[config.mk]
export PLATFORM = ihp-sg13g2
export DESIGN_NAME = pal_cfg_loader
export DESIGN_NICKNAME = d
export VERILOG_FILES = /design/src/rtl/pal_cfg_loader.sv
export SDC_FILE = /design/constraint.sdc
export NUM_CORES = 1
export LEC_CHECK = 0
export BUFFER_PORTS_ARGS = -buffer_cell sg13g2_buf_2
export CAP_MARGIN = 0
export CORE_MARGIN = 20
export CORE_UTILIZATION = 40
export CTS_CLUSTER_SIZE = 6
export DETAILED_ROUTE_END_ITERATION = 10
export GPL_TIMING_DRIVEN = 0
export PLACE_DENSITY = 0.54
export SKIP_LAST_GASP = 1
export SLEW_MARGIN = 15
export SYNTH_ARGS = -nofsm -noshare
export SYNTH_HDL_FRONTEND = slang
export SYNTH_SLANG_ARGS = --single-unit
export TNS_END_PERCENT = 100
[constraint.sdc]
create_clock -name clk -period 2.5 [get_ports clk]
set_input_delay 0.5 -clock clk [delete_from_list [all_inputs] [get_ports clk]]
set_output_delay 0.5 -clock clk [all_outputs]
set_load 0.01 [all_outputs]
[src/rtl/pal_cfg_loader.sv]
// rtl/pal_cfg_loader.sv - framed serial configuration loader for the PAL shift chain
//
// Hunts for SYNC in a serial bitstream, checks the 16-bit declared length
// against CFG_BITS, streams the payload into the PAL chain one bit per
// cfg_shift pulse while accumulating CRC-8 (poly 0x07, init 0x00), and
// issues cfg_apply only when the trailing CRC matches.
//
// Ports:
//   clk       in   clock, rising edge
//   res       in   asynchronous active-high reset
//   in_bit    in   serial frame bit (already synchronous to clk)
//   in_valid  in   one-cycle strobe qualifying in_bit
//   abort     in   synchronous return to HUNT, flags untouched
//   cfg_bit   out  bit presented to the PAL config chain
//   cfg_shift out  one-cycle shift pulse for the PAL chain
//   cfg_apply out  one-cycle pulse, PAL latches the shifted configuration
//   busy      out  high while in LEN, PAYLOAD or CRC
//   done      out  sticky, set by a good frame
//   err       out  sticky: 00 none, 01 bad length, 10 CRC mismatch, 11 timeout
module pal_cfg_loader #(
  parameter int         CFG_BITS = 256,
  parameter int         TIMEOUT  = 1023,
  parameter logic [7:0] SYNC     = 8'hA5
) (
  input  logic       clk,
  input  logic       res,
  input  logic       in_bit,
  input  logic       in_valid,
  input  logic       abort,
  output logic       cfg_bit,
  output logic       cfg_shift,
  output logic       cfg_apply,
  output logic       busy,
  output logic       done,
  output logic [1:0] err
);

  localparam int CW = $clog2(CFG_BITS + 1);
  localparam int IW = $clog2(TIMEOUT + 1);
  localparam logic [15:0]   CFG_LEN  = 16'(CFG_BITS);
  localparam logic [CW-1:0] LAST_IDX = CW'(CFG_BITS - 1);
  localparam logic [IW-1:0] IDLE_MAX = IW'(TIMEOUT);

  typedef enum logic [2:0] {S_HUNT, S_LEN, S_PAYLOAD, S_CRC, S_APPLY} state_t;

  state_t state, next_state;

  // Shift registers keep only the bits that are still needed: together with
  // the incoming bit they form the full 8/16/8-bit field for comparison.
  logic [6:0]    window,  window_nxt;
  logic [14:0]   len_sr,  len_nxt;
  logic [6:0]    rx_sr,   rx_nxt;
  logic [3:0]    fcnt,    fcnt_nxt;
  logic [CW-1:0] cnt,     cnt_nxt;
  logic [7:0]    crc,     crc_nxt;
  logic [IW-1:0] idle,    idle_nxt;

  logic       cfg_bit_nxt, cfg_shift_nxt, cfg_apply_nxt, busy_nxt, done_nxt;
  logic [1:0] err_nxt;

  logic [7:0]  win_shift;
  logic [15:0] len_shift;
  logic [7:0]  rx_shift;
  logic [7:0]  crc_step;
  logic        in_frame, timeout_hit;
  logic        sync_hit, len_last, pay_last, crc_last;

  assign win_shift = {window, in_bit};
  assign len_shift = {len_sr, in_bit};
  assign rx_shift  = {rx_sr, in_bit};
  assign crc_step  = {crc[6:0], 1'b0} ^ ((crc[7] ^ in_bit) ? 8'h07 : 8'h00);

  assign in_frame    = (state == S_LEN) || (state == S_PAYLOAD) || (state == S_CRC);
  assign timeout_hit = in_frame && (idle == IDLE_MAX);
  assign sync_hit    = in_valid && (win_shift == SYNC);
  assign len_last    = in_valid && (fcnt == 4'd15);
  assign pay_last    = in_valid && (cnt == LAST_IDX);
  assign crc_last    = in_valid && (fcnt == 4'd7);

  // State register
  always_ff @(posedge clk or posedge res) begin
    if (res) state <= S_HUNT;
    else     state <= next_state;
  end

  // Next-state logic; abort outranks the timeout, which outranks bit handling
  always_comb begin
    next_state = state;
    if (abort) begin
      next_state = S_HUNT;
    end else if (timeout_hit) begin
      next_state = S_HUNT;
    end else begin
      case (state)
        S_HUNT:    if (sync_hit) next_state = S_LEN;
        S_LEN:     if (len_last) next_state = (len_shift == CFG_LEN) ? S_PAYLOAD : S_HUNT;
        S_PAYLOAD: if (pay_last) next_state = S_CRC;
        S_CRC:     if (crc_last) next_state = (rx_shift == crc) ? S_APPLY : S_HUNT;
        S_APPLY:   next_state = S_HUNT;
        default:   next_state = S_HUNT;
      endcase
    end
  end

  // Next values of the datapath and of the registered outputs
  always_comb begin
    window_nxt    = window;
    len_nxt       = len_sr;
    rx_nxt        = rx_sr;
    fcnt_nxt      = fcnt;
    cnt_nxt       = cnt;
    crc_nxt       = crc;
    idle_nxt      = idle;
    cfg_bit_nxt   = cfg_bit;
    cfg_shift_nxt = 1'b0;
    done_nxt      = done;
    err_nxt       = err;
    cfg_apply_nxt = (next_state == S_APPLY);
    busy_nxt      = (next_state == S_LEN) || (next_state == S_PAYLOAD) || (next_state == S_CRC);

    if (abort) begin
      window_nxt = '0;
      idle_nxt   = '0;
    end else if (timeout_hit) begin
      err_nxt  = 2'b11;
      idle_nxt = '0;
    end else begin
      if (!busy_nxt || in_valid)  idle_nxt = '0;
      else if (idle != IDLE_MAX)  idle_nxt = idle + IW'(1);

      case (state)
        S_HUNT: begin
          if (in_valid) begin
            if (sync_hit) begin
              // Cleared window cannot re-match SYNC until a full new word arrives
              window_nxt = '0;
              fcnt_nxt   = '0;
              cnt_nxt    = '0;
              crc_nxt    = '0;
              done_nxt   = 1'b0;
              err_nxt    = 2'b00;
            end else begin
              window_nxt = win_shift[6:0];
            end
          end
        end
        S_LEN: begin
          if (in_valid) begin
            len_nxt  = len_shift[14:0];
            fcnt_nxt = fcnt + 4'd1;
            if (len_last && (len_shift != CFG_LEN)) err_nxt = 2'b01;
          end
        end
        S_PAYLOAD: begin
          if (in_valid) begin
            cfg_bit_nxt   = in_bit;
            cfg_shift_nxt = 1'b1;
            crc_nxt       = crc_step;
            cnt_nxt       = pay_last ? '0 : cnt + CW'(1);
          end
        end
        S_CRC: begin
          if (in_valid) begin
            rx_nxt = rx_shift[6:0];
            if (crc_last) begin
              fcnt_nxt = '0;
              if (rx_shift == crc) done_nxt = 1'b1;
              else                 err_nxt  = 2'b10;
            end else begin
              fcnt_nxt = fcnt + 4'd1;
            end
          end
        end
        default: ;
      endcase
    end
  end

  // Datapath and output registers
  always_ff @(posedge clk or posedge res) begin
    if (res) begin
      window    <= '0;
      len_sr    <= '0;
      rx_sr     <= '0;
      fcnt      <= '0;
      cnt       <= '0;
      crc       <= '0;
      idle      <= '0;
      cfg_bit   <= 1'b0;
      cfg_shift <= 1'b0;
      cfg_apply <= 1'b0;
      busy      <= 1'b0;
      done      <= 1'b0;
      err       <= 2'b00;
    end else begin
      window    <= window_nxt;
      len_sr    <= len_nxt;
      rx_sr     <= rx_nxt;
      fcnt      <= fcnt_nxt;
      cnt       <= cnt_nxt;
      crc       <= crc_nxt;
      idle      <= idle_nxt;
      cfg_bit   <= cfg_bit_nxt;
      cfg_shift <= cfg_shift_nxt;
      cfg_apply <= cfg_apply_nxt;
      busy      <= busy_nxt;
      done      <= done_nxt;
      err       <= err_nxt;
    end
  end

endmodule

==> metrics, run 1 <==
Worst Hold Slack=275 ps; min Tclk post-route=1990 ps; critical-path cell list=and4_2 -> nand4_1 -> o21ai_1 -> or3_1 -> buf_8 -> buf_16 -> buf_1 -> mux2_1; pwr/cell area=358 nW/um^2; Synth area leader=dfrbpq_1; Ant. Diodes=0; maximum number of pins on one net before global-route repair=17; drt first pass iters=4; Crit. End Element=flip-flop; worst hold path depth=2; Max H-tree Level=4; share of Yosys cell area claimed by the top area cell type=between 50% and 60%; Final GP Congestion=0.467; Sink Count=approximately 70; total grt overflow=0; share of the yosys chip area belonging to registers=56.9%; ranking of synthesized cells by area=dfrbpq_1, mux2_1, xor2_1; Avg WL per Cell=approximately 25 microns; leakage=0.513 uW; RSZ-0062 raised after global routing=no; vias=~2300; Max stage delay on crit path=400 ps; initial core utilization=41.8%; PortBufs=10; cell row count=31; worst min path class=reg -> reg; Final Hold Fails=0; post-synth net total=315; nets=around 360; area grow syn2layout=11.2%; Fin Clk Skew=3.03 ps; Yosys cell types=35; tapcell count=0; status=complete, but fails checks; initial antenna violation count=0; clock slew at reported path FFs=30 ps; Max Slew Vio Count=0; first-pass GRT wire length=15000 microns; period utilization=79.4%; Critical-path top delay cell=o21ai_1; CP top delay family=simple AND/OR/NAND/NOR gates; Die Y=about 160 microns; PostCTS Resize Cnt=0; GR Util All Layers=5.09%; Syn Area/Cell=19.2 sq um; share of layout cells above drive strength 1=11.8%; failing checks=max-fanout violations; Root Buffer Master=buf_4; Setup CP Type=reg -> reg; ANT nets after route=0; Iteration-0 DRC Markers=89; final setup vio count=0; # DRC=0; WP buf/inv=3; Die Width=162 microns; pins over their fanout limit=1; Clk Latency, worst-skew pair=between 300 and 400 ps; vias in the first global route=2509; Mapped Area=5940 sq um; Warnings, synthesis=1; DIE AREA=26200 sq um; #FFs+latches synth=69; Worst-Margin Slew=a little under 500 ps; vias per inst=6.36; WP depth=8; Crit path arrival time=around 2200 ps; setup bufs post-CTS=0; core area=14200 sq um; CTS Buf Count=17; max-cap viol count=0; Post-Synthesis Cells=just over 300; critical path data required time=approximately 2700 ps; Clock Path Buffers=2; FMAX=504 MHz; final wirelength=9200 microns; io pins=12; Setup TNS=0 ps; crit-path max FO=8; Slew HR=80.8%; reg2reg path depth=8; CP startpoint kind=flip-flop; Peak VDD IR=3.96 mV; CTS tree=built; Hold Buf Count CTS=0; HPWL Detailed=6570 microns
## placed cells by master, fill, tap and decap left out, types with 12 or more instances in the layout
master	instances
a21oi_1	14
a22oi_1	12
buf_1	20
buf_8	18
dfrbpq_1	69
inv_1	34
mux2_1	17
nand2_1	25
nand3_1	12
nor2_1	23
o21ai_1	25
xor2_1	17
## cell usage after synthesis (all sizes together)
cell type   n
dfrbpq     69
nand2      25
o21ai      25
nor2       24
inv        23
mux2       23
xor2       17
a21oi      14
a22oi      12
nand3      12
buf         9
nor4        7
nand2b      6
nand4       6
nor3        6
xnor2       5
and2        4
and4        4
nand3b      4
a21o        3
and3        3
or2         3
nor2b       2
or3         2
a221oi      1
or4         1
## metrics by stage
step | power (uW) | instance area (sq um) | worst slack, ps | utilization [%] | cells
6_report | 2360 | 6610 | 515 | 46.4 | 365
5_1_grt | 2440 | 6610 | 390 | 46.4 | 365
4_1_cts | 2390 | 6610 | 525 | 46.4 | 365
3_5_place_dp | 1580 | 6160 | 493 | 43.3 | 337
3_3_place_gp | 1570 | 6030 | 31.3 | 42.4 | 320
2_1_floorplan | 1560 | 5940 | 588 | - | 310
## cell families (layout without fill, tap and decap cells)
| kind of cell | count (synthesis) | in the layout | share of synthesized area (%) |
|---|---|---|---|
| AO/OA/AOI/OAI | 55 | 55 | 9.03 |
| XOR/XNOR | 22 | 22 | 5.37 |
| multiplexers | 23 | 23 | 7.20 |
| buffers and inverters | 32 | 87 | 4.67 |
| AND/OR/NAND/NOR | 109 | 109 | 16.9 |
| flip-flops | 69 | 69 | 56.9 |
## state kept, by name, indices dropped and copies added, names as in the netlist
register   cells
len_sr        15
idle          10
cnt            9
crc            8
rx_sr          7
window         7
fcnt           4
err            2
state          2
busy           1
cfg_apply      1
cfg_bit        1
cfg_shift      1
done           1
## worst min-delay path: cells and delay by family, from the launching register on
kind / cells / cell delay [ps]
AO/OA/AOI/OAI: 1 / 40
buffers and inverters: 1 / 30
flip-flops: 1 / 180
## metal layers
metal   vias to the layer above  track usage [%]  wire, microns
Metal5                        -                0              0
Metal2                     1073             11.8           4840
Metal1                     1238                -              -
Metal3                       12             8.89           4320
Metal4                        0                0             39
## worst paths after layout
path / startpoint / endpoint / slack [ps]
setup / recovery: idle[0] / len_sr[3] / 510
max in group asynchronous: res / idle[3] / 1340
min in group asynchronous: res / window[1] / 590
setup reg to reg: idle[0] / len_sr[3] / 510
hold / removal: cnt[8] / cnt[8] / 280
hold reg to reg: cnt[8] / cnt[8] / 280
## final cells by class
class                      instances  area, sq um
timing repair buffer              27          214
clock buffer                      17          392
buffer                             9          152
sequential                        69         3380
fill                             810         7620
multi-input combinational        209         2290
clock inverter                    11         59.9
inverter                          23          125
## where the power goes
| group | switching, uW | internal, uW |
|---|---|---|
| Sequential | 6.40 | 1500 |
| Clock | 311 | 494 |
| Combinational | 33.4 | 16.1 |
| Total | 351 | 2010 |
(Power assumes the default switching activity.)
==> inputs of run 2 (changes only) <==
--- a/config.mk
+++ b/config.mk
@@ -12,7 +12,7 @@
 export CTS_CLUSTER_SIZE = 6
 export DETAILED_ROUTE_END_ITERATION = 10
 export GPL_TIMING_DRIVEN = 0
-export PLACE_DENSITY = 0.54
+export PLACE_DENSITY = 0.57
 export SKIP_LAST_GASP = 1
 export SLEW_MARGIN = 15
 export SYNTH_ARGS = -nofsm -noshare
==> constraint.sdc (replaced) <==
create_clock -name clk -period 1.63 [get_ports clk]
set_input_delay 0.326 -clock clk [delete_from_list [all_inputs] [get_ports clk]]
set_output_delay 0.326 -clock clk [all_outputs]
set_load 0.01 [all_outputs]
==> run 2 against run 1 <==
Against the previous run: the flow still finishes with violations (max-fanout violations); clock power rose by 55%; first-iteration DRC count rose by 51%; total power rose by 54%; clock skew rose by 2.2 ps; die area unchanged; global-route usage up 0.10 points; clock-buffer cell count stayed put; wire length increased by 0.62%; critical path depth grew 3; via count up 2.5%; critical path type unchanged; critical endpoint is now crc[1]; largest power group unchanged; highest routed layer unchanged.
==> metrics, run 2 (same netlist as run 1, synthesis figures left out) <==
maximum number of pins on one net before global-route repair=17 (unchanged); placed cell areas=6170 sq um (+0.15%); final setup vio count=0 (unchanged); Metal2 wire length=4840 microns (about the same); Peak VDD IR=7.91 mV (+100%); drt first pass iters=4 (unchanged); Max Slew Vio Count=0 (unchanged); Critical-path top delay cell=dfrbpq_2; HPWL Detailed=6400 microns (-2.5%); # DRC=0 (unchanged); pins over their fanout limit=1 (unchanged); Clock Path Buffers=2 (unchanged); Final GP Congestion=0.472 (+0.98%); Root Buffer Master=buf_4; Worst path most repeated cell=buf_2; commonest cells after routing, fill and taps aside=dfrbpq_1, inv_1, buf_1; Crit. End Element=flip-flop; core area=14200 sq um (unchanged); Crit. Startpoint=idle[2]; Sink Count=69 (unchanged); RSZ-0062 raised after global routing=no; worst min path class=in -> reg; min Tclk post-route=1530 ps (-451 ps); WP buf/inv=6 (+3); Core Util, Final=47.6% (+1.2 points); Slew HR=83.6% (+2.8 points); Worst-Margin Slew=412 ps (-69.6 ps); worst r2r src=idle[2]; Iteration-0 DRC Markers=134 (+51%); FMAX=652 MHz (+29%); Ant. Diodes=0 (unchanged); Max stage delay on crit path=200 ps (-200 ps); most common cell after layout, fill and taps aside=dfrbpq_1; Top reg by flops=len_sr; min-delay src=abort; crit-path max FO=8 (unchanged); CTS Buf Count=17 (unchanged); PortBufs=10 (unchanged); final wirelength=9260 microns (+0.62%); GR Util All Layers=5.19% (+0.10 points); Setup CP Type=reg -> reg; Worst Hold Slack=263 ps (-12.3 ps); Max H-tree Level=4 (unchanged); clock slew at reported path FFs=30 ps (about the same); status=complete, but fails checks; design area=6780 sq um (+2.6%); vias in the first global route=2561 (+2.1%); failing checks=max-fanout violations; vias=2382 (+2.5%); critical path data required time=1850 ps (-860 ps); first-pass GRT wire length=15300 microns (+2.1%); Final Hold Fails=0 (unchanged); CP startpoint kind=flip-flop; total grt overflow=0 (unchanged); critical-path cell list=and4_2 -> nand4_1 -> buf_1 -> o21ai_1 -> buf_2 -> a21o_1 -> buf_4 -> buf_8 -> buf_2 -> a22oi_1 -> inv_1; leakage=0.500 uW (-2.5%); nets=376 (+4.2%); period utilization=94.1% (+15 points); Clk Latency, worst-skew pair=340 ps (about the same); Fillers=828 (+2.2%); Regs by FF count=len_sr: 15 flops, idle: 10 flops, cnt: 9 flops; Die Y=162 microns (unchanged); DR WL Metal3=4230 microns (-2.2%); CP top delay family=buffers and inverters; tapcell count=0 (unchanged); Avg WL per Cell=24.4 microns (-3.4%); Fin Clk Skew=5.27 ps (+2.24 ps); area grow syn2layout=14.0%; pwr/cell area=537 nW/um^2 (+50%); Metal4 wire len=192 microns (+390%); initial antenna violation count=0 (unchanged); DIE AREA=26200 sq um (unchanged); cell row count=31 (unchanged); share of layout cells above drive strength 1=15.3% (+3.5 points); CTS tree=built; initial core utilization=41.8% (unchanged); io pins=12 (unchanged); ANT nets after route=0 (unchanged); Die Width=162 microns (unchanged); Crit path arrival time=1760 ps (-430 ps); max-cap viol count=0 (unchanged); vias per inst=6.27 (-1.5%); max reg flops=15 (unchanged)
[run 2: changes by cell type in the layout (fill, tap and decap cells not counted), sizes merged]
cell	change
buf	+15
[run 2: layer usage]
| layer | GRT usage [%] | vias up | part of all wire (%) |
|---|---|---|---|
| Metal1 | - | 1266 | - |
| Metal2 | 12.6 | 1090 | 52 |
| Metal3 | 8.42 | 26 | 46 |
| Metal4 | 0.261 | 0 | 2.1 |
| Metal5 | 0 | - | 0 |
[run 2: worst paths after layout]
check                             to  slack, ps  cells after the start
setup / recovery              crc[1]        100                     11
hold / removal             window[0]        260                      3
setup reg to reg              crc[1]        100                     11
hold reg to reg              idle[0]        280                      1
max in group asynchronous     crc[0]        690                      5
min in group asynchronous     cnt[6]        360                      3
[run 2: metrics by stage]
stage,TNS (ps),total power [uW],instances,worst slack [ps]
CTS,0,3660,376,14.5
global route,0,3750,380,12.9
detailed placement,-8260,2420,338,-370
floorplan,0,2380,310,175
global placement,-3800,2410,320,-138
finish,0,3640,380,95.6
[run 2: what timing repair did]
| action | 4_1_cts | 5_1_grt |
|---|---|---|
| setup buffers | 10 | 6 |
| endpoints found under the setup margin | 45 | 29 |
| gates resized for setup | 2 | 14 |
| pin swaps | 2 | 6 |
| endpoints found under the hold margin | 0 | 0 |
| hold buffers | 0 | 0 |
[run 2: report_power, final]
group	internal (uW)	switching, uW
logic	26.9	51.7
clock network	760	486
registers	2310	9.54
total	3090	547
[run 2: layout make-up]
class / instances / area (sq um) / share of cell area [%]
repair buffers: 42 / 368 / 5.43
flip-flops and latches: 69 / 3390 / 50.0
multi-input cells: 209 / 2290 / 33.8
inverters: 23 / 127 / 1.87
clock inverters: 11 / 59.9 / 0.883
clock buffers: 17 / 392 / 5.78
plain buffers: 9 / 152 / 2.25
[run 2: tightest hold or removal path, stage by stage]
cell and delay, ps:
buf_2 70, buf_1 120, a21oi_1 50
==> inputs of run 3 (changes only) <==
--- a/config.mk
+++ b/config.mk
@@ -12,7 +12,7 @@
 export CTS_CLUSTER_SIZE = 6
 export DETAILED_ROUTE_END_ITERATION = 10
 export GPL_TIMING_DRIVEN = 0
-export PLACE_DENSITY = 0.57
+export PLACE_DENSITY = 0.54
 export SKIP_LAST_GASP = 1
 export SLEW_MARGIN = 15
 export SYNTH_ARGS = -nofsm -noshare
==> constraint.sdc (replaced) <==
create_clock -name clk -period 1.75 [get_ports clk]
set_input_delay 0.35 -clock clk [delete_from_list [all_inputs] [get_ports clk]]
set_output_delay 0.35 -clock clk [all_outputs]
set_load 0.01 [all_outputs]
==> run 3 against run 2 <==
Against the previous run: the flow still finishes with violations (max-fanout violations); total power down 7.1%; cell area fell by 1.5%; wire length down 1.8%; critical path depth shrank 1; clock-buffer cell count unchanged; global-route usage is 0.18 points lower; core utilization down 0.73 points.
==> metrics, run 3 (same netlist as run 1, synthesis figures left out) <==
io pins=12 (unchanged); Peak VDD IR=4.84 mV (-39%); Crit path arrival time=1820 ps (+60 ps); Core Util, Final=46.9% (-0.73 points); Metal2 wire length=4790 microns (-1.0%); total grt overflow=0 (unchanged); CP startpoint kind=flip-flop; clock slew at reported path FFs=30 ps (about the same); register area=3380 sq um (-0.27%); Hold Buf Count CTS=0 (unchanged); min Tclk post-route=1600 ps (+63.7 ps); nets=368 (-2.1%); Int Power=2880 uW (-6.9%); Root Buffer Master=buf_4; PortBufs=10 (unchanged); initial antenna violation count=0 (unchanged); critical path data required time=1970 ps (+120 ps); Slew HR=82.7% (-0.87 points); first-pass GRT wire length=14700 microns (-3.6%); final setup vio count=0 (unchanged); vias=2341 (-1.7%); commonest cells after routing, fill and taps aside=dfrbpq_1, inv_1, nand2_1, o21ai_1; combinational power share=2.2% (about the same); # DRC=0 (unchanged); share of layout cells above drive strength 1=12.9% (-2.4 points); DIE AREA=26200 sq um (unchanged); GR Util All Layers=5.01% (-0.18 points); Crit. End Element=flip-flop; crit-path max FO=8 (unchanged); multi-input gate area in the final layout=2290 sq um (-0.16%); Max H-tree Level=4 (unchanged); ANT nets after route=0 (unchanged); Worst Hold Slack=267 ps (+4.50 ps); Final Hold Fails=0 (unchanged); Sink Count=69 (unchanged); Die Width=162 microns (unchanged); pwr/cell area=507 nW/um^2 (-5.6%); Worst-Margin Slew=434 ps (+21.9 ps); Top reg by flops=len_sr; Fillers=826 (-0.24%); tapcell count=0 (unchanged); max reg flops=15 (unchanged); CTS Buf Count=17 (unchanged); Fin Clk Skew=7.36 ps (+2.09 ps); leakage=0.508 uW (+1.7%); HPWL Detailed=6600 microns (+3.2%); sw power=503 uW (-8.0%); Flop pwr share=63.7% (about the same); DR WL Metal3=4230 microns (unchanged); drt first pass iters=4 (unchanged); Clk Latency, worst-skew pair=330 ps (about the same); Max Slew Vio Count=0 (unchanged); Ant. Diodes=0 (unchanged); Setup CP Type=reg -> reg; Iteration-0 DRC Markers=113 (-16%); failing checks=max-fanout violations; Sw Share=14.9% (-0.16 points); final wirelength=9090 microns (-1.8%); Avg WL per Cell=24.4 microns (+0.34%); Clock Path Buffers=2 (unchanged); most common cell after layout, fill and taps aside=dfrbpq_1; Clock power frac=34.1% (about the same); area grow syn2layout=12.3%; maximum number of pins on one net before global-route repair=17 (unchanged); core area=14200 sq um (unchanged); FMAX=626 MHz (-4.0%); Regs by FF count=len_sr: 15 flops, idle: 10 flops, cnt: 9 flops; initial core utilization=41.8% (unchanged); period utilization=91.3% (-2.8 points); pins over their fanout limit=1 (unchanged); status=complete, but fails checks; Final GP Congestion=0.468 (-0.83%); RSZ-0062 raised after global routing=no; cell row count=31 (unchanged); vias per inst=6.29 (+0.39%); CTS tree=built; Metal4 wire len=76 microns (-60%); vias in the first global route=2430 (-5.1%); max-cap viol count=0 (unchanged); worst min path class=in -> reg; Die Y=162 microns (unchanged)
-- run 3: worst max-delay path, cell delays in order, from the launching register on --
cell      delay [ps]
dfrbpq_1         220
and4_2           220
nand4_1          160
o21ai_1          160
buf_2            140
a21o_1            90
buf_4            120
buf_8             80
buf_1            160
a22oi_1          110
inv_1             40
-- run 3: path summary, 6_finish.rpt --
| path | from | end | slack, ps | cells after the start |
|---|---|---|---|---|
| worst max-delay path | idle[0] | crc[2] | 150 | 10 |
| worst min-delay path | abort | window[6] | 270 | 3 |
| worst max register to register | idle[0] | crc[2] | 150 | 10 |
| worst min register to register | cnt[8] | cnt[8] | 280 | 2 |
| max in group asynchronous | res | rx_sr[5] | 940 | 5 |
| min in group asynchronous | res | cnt[7] | 410 | 3 |
-- run 3: layout make-up --
| type | count | area share (%) |
|---|---|---|
| buffer | 9 | 2.28 |
| clock buffer | 17 | 5.87 |
| clock inverter | 11 | 0.897 |
| inverter | 23 | 1.90 |
| multi-input combinational | 209 | 34.2 |
| sequential | 69 | 50.6 |
| timing repair buffer | 34 | 4.16 |
-- run 3: timing repair --
item | in CTS | in global routing
setup buffers | 5 | 1
setup endpoints to repair | 19 | 14
pin swaps | 2 | 1
gates resized for setup | 0 | 4
gates cloned | 0 | 0
-- run 3: through the flow --
| step | power, uW | cell area [sq um] | instances | TNS (ps) | worst slack, ps |
|---|---|---|---|---|---|
| after floorplan | 2220 | 5950 | 310 | 0 | 295 |
| after global placement | 2240 | 6040 | 320 | 0 | 0.330 |
| after detailed placement | 2250 | 6170 | 338 | -3480 | -254 |
| after CTS | 3410 | 6660 | 371 | 0 | 74.2 |
| after global routing | 3490 | 6680 | 372 | 0 | 15.8 |
| final | 3380 | 6680 | 372 | 0 | 152 |
-- run 3: power by group through the flow --
stage / registers (uW) / logic, uW / clock network, uW
after floorplan: 2180 / 41.2 / 0
after global placement: 2180 / 64.4 / 0
after detailed placement: 2180 / 72.5 / 0
after CTS: 2160 / 74.4 / 1180
after global routing: 2160 / 83.1 / 1250
final: 2160 / 73.1 / 1150
-- run 3: per-layer routing --
metal	up-vias	global-route usage (%)	share of wire (%)
Metal1	1251	-	-
Metal2	1067	12.0	53
Metal3	23	8.47	46
Metal4	0	0	0.84
Metal5	-	0	0
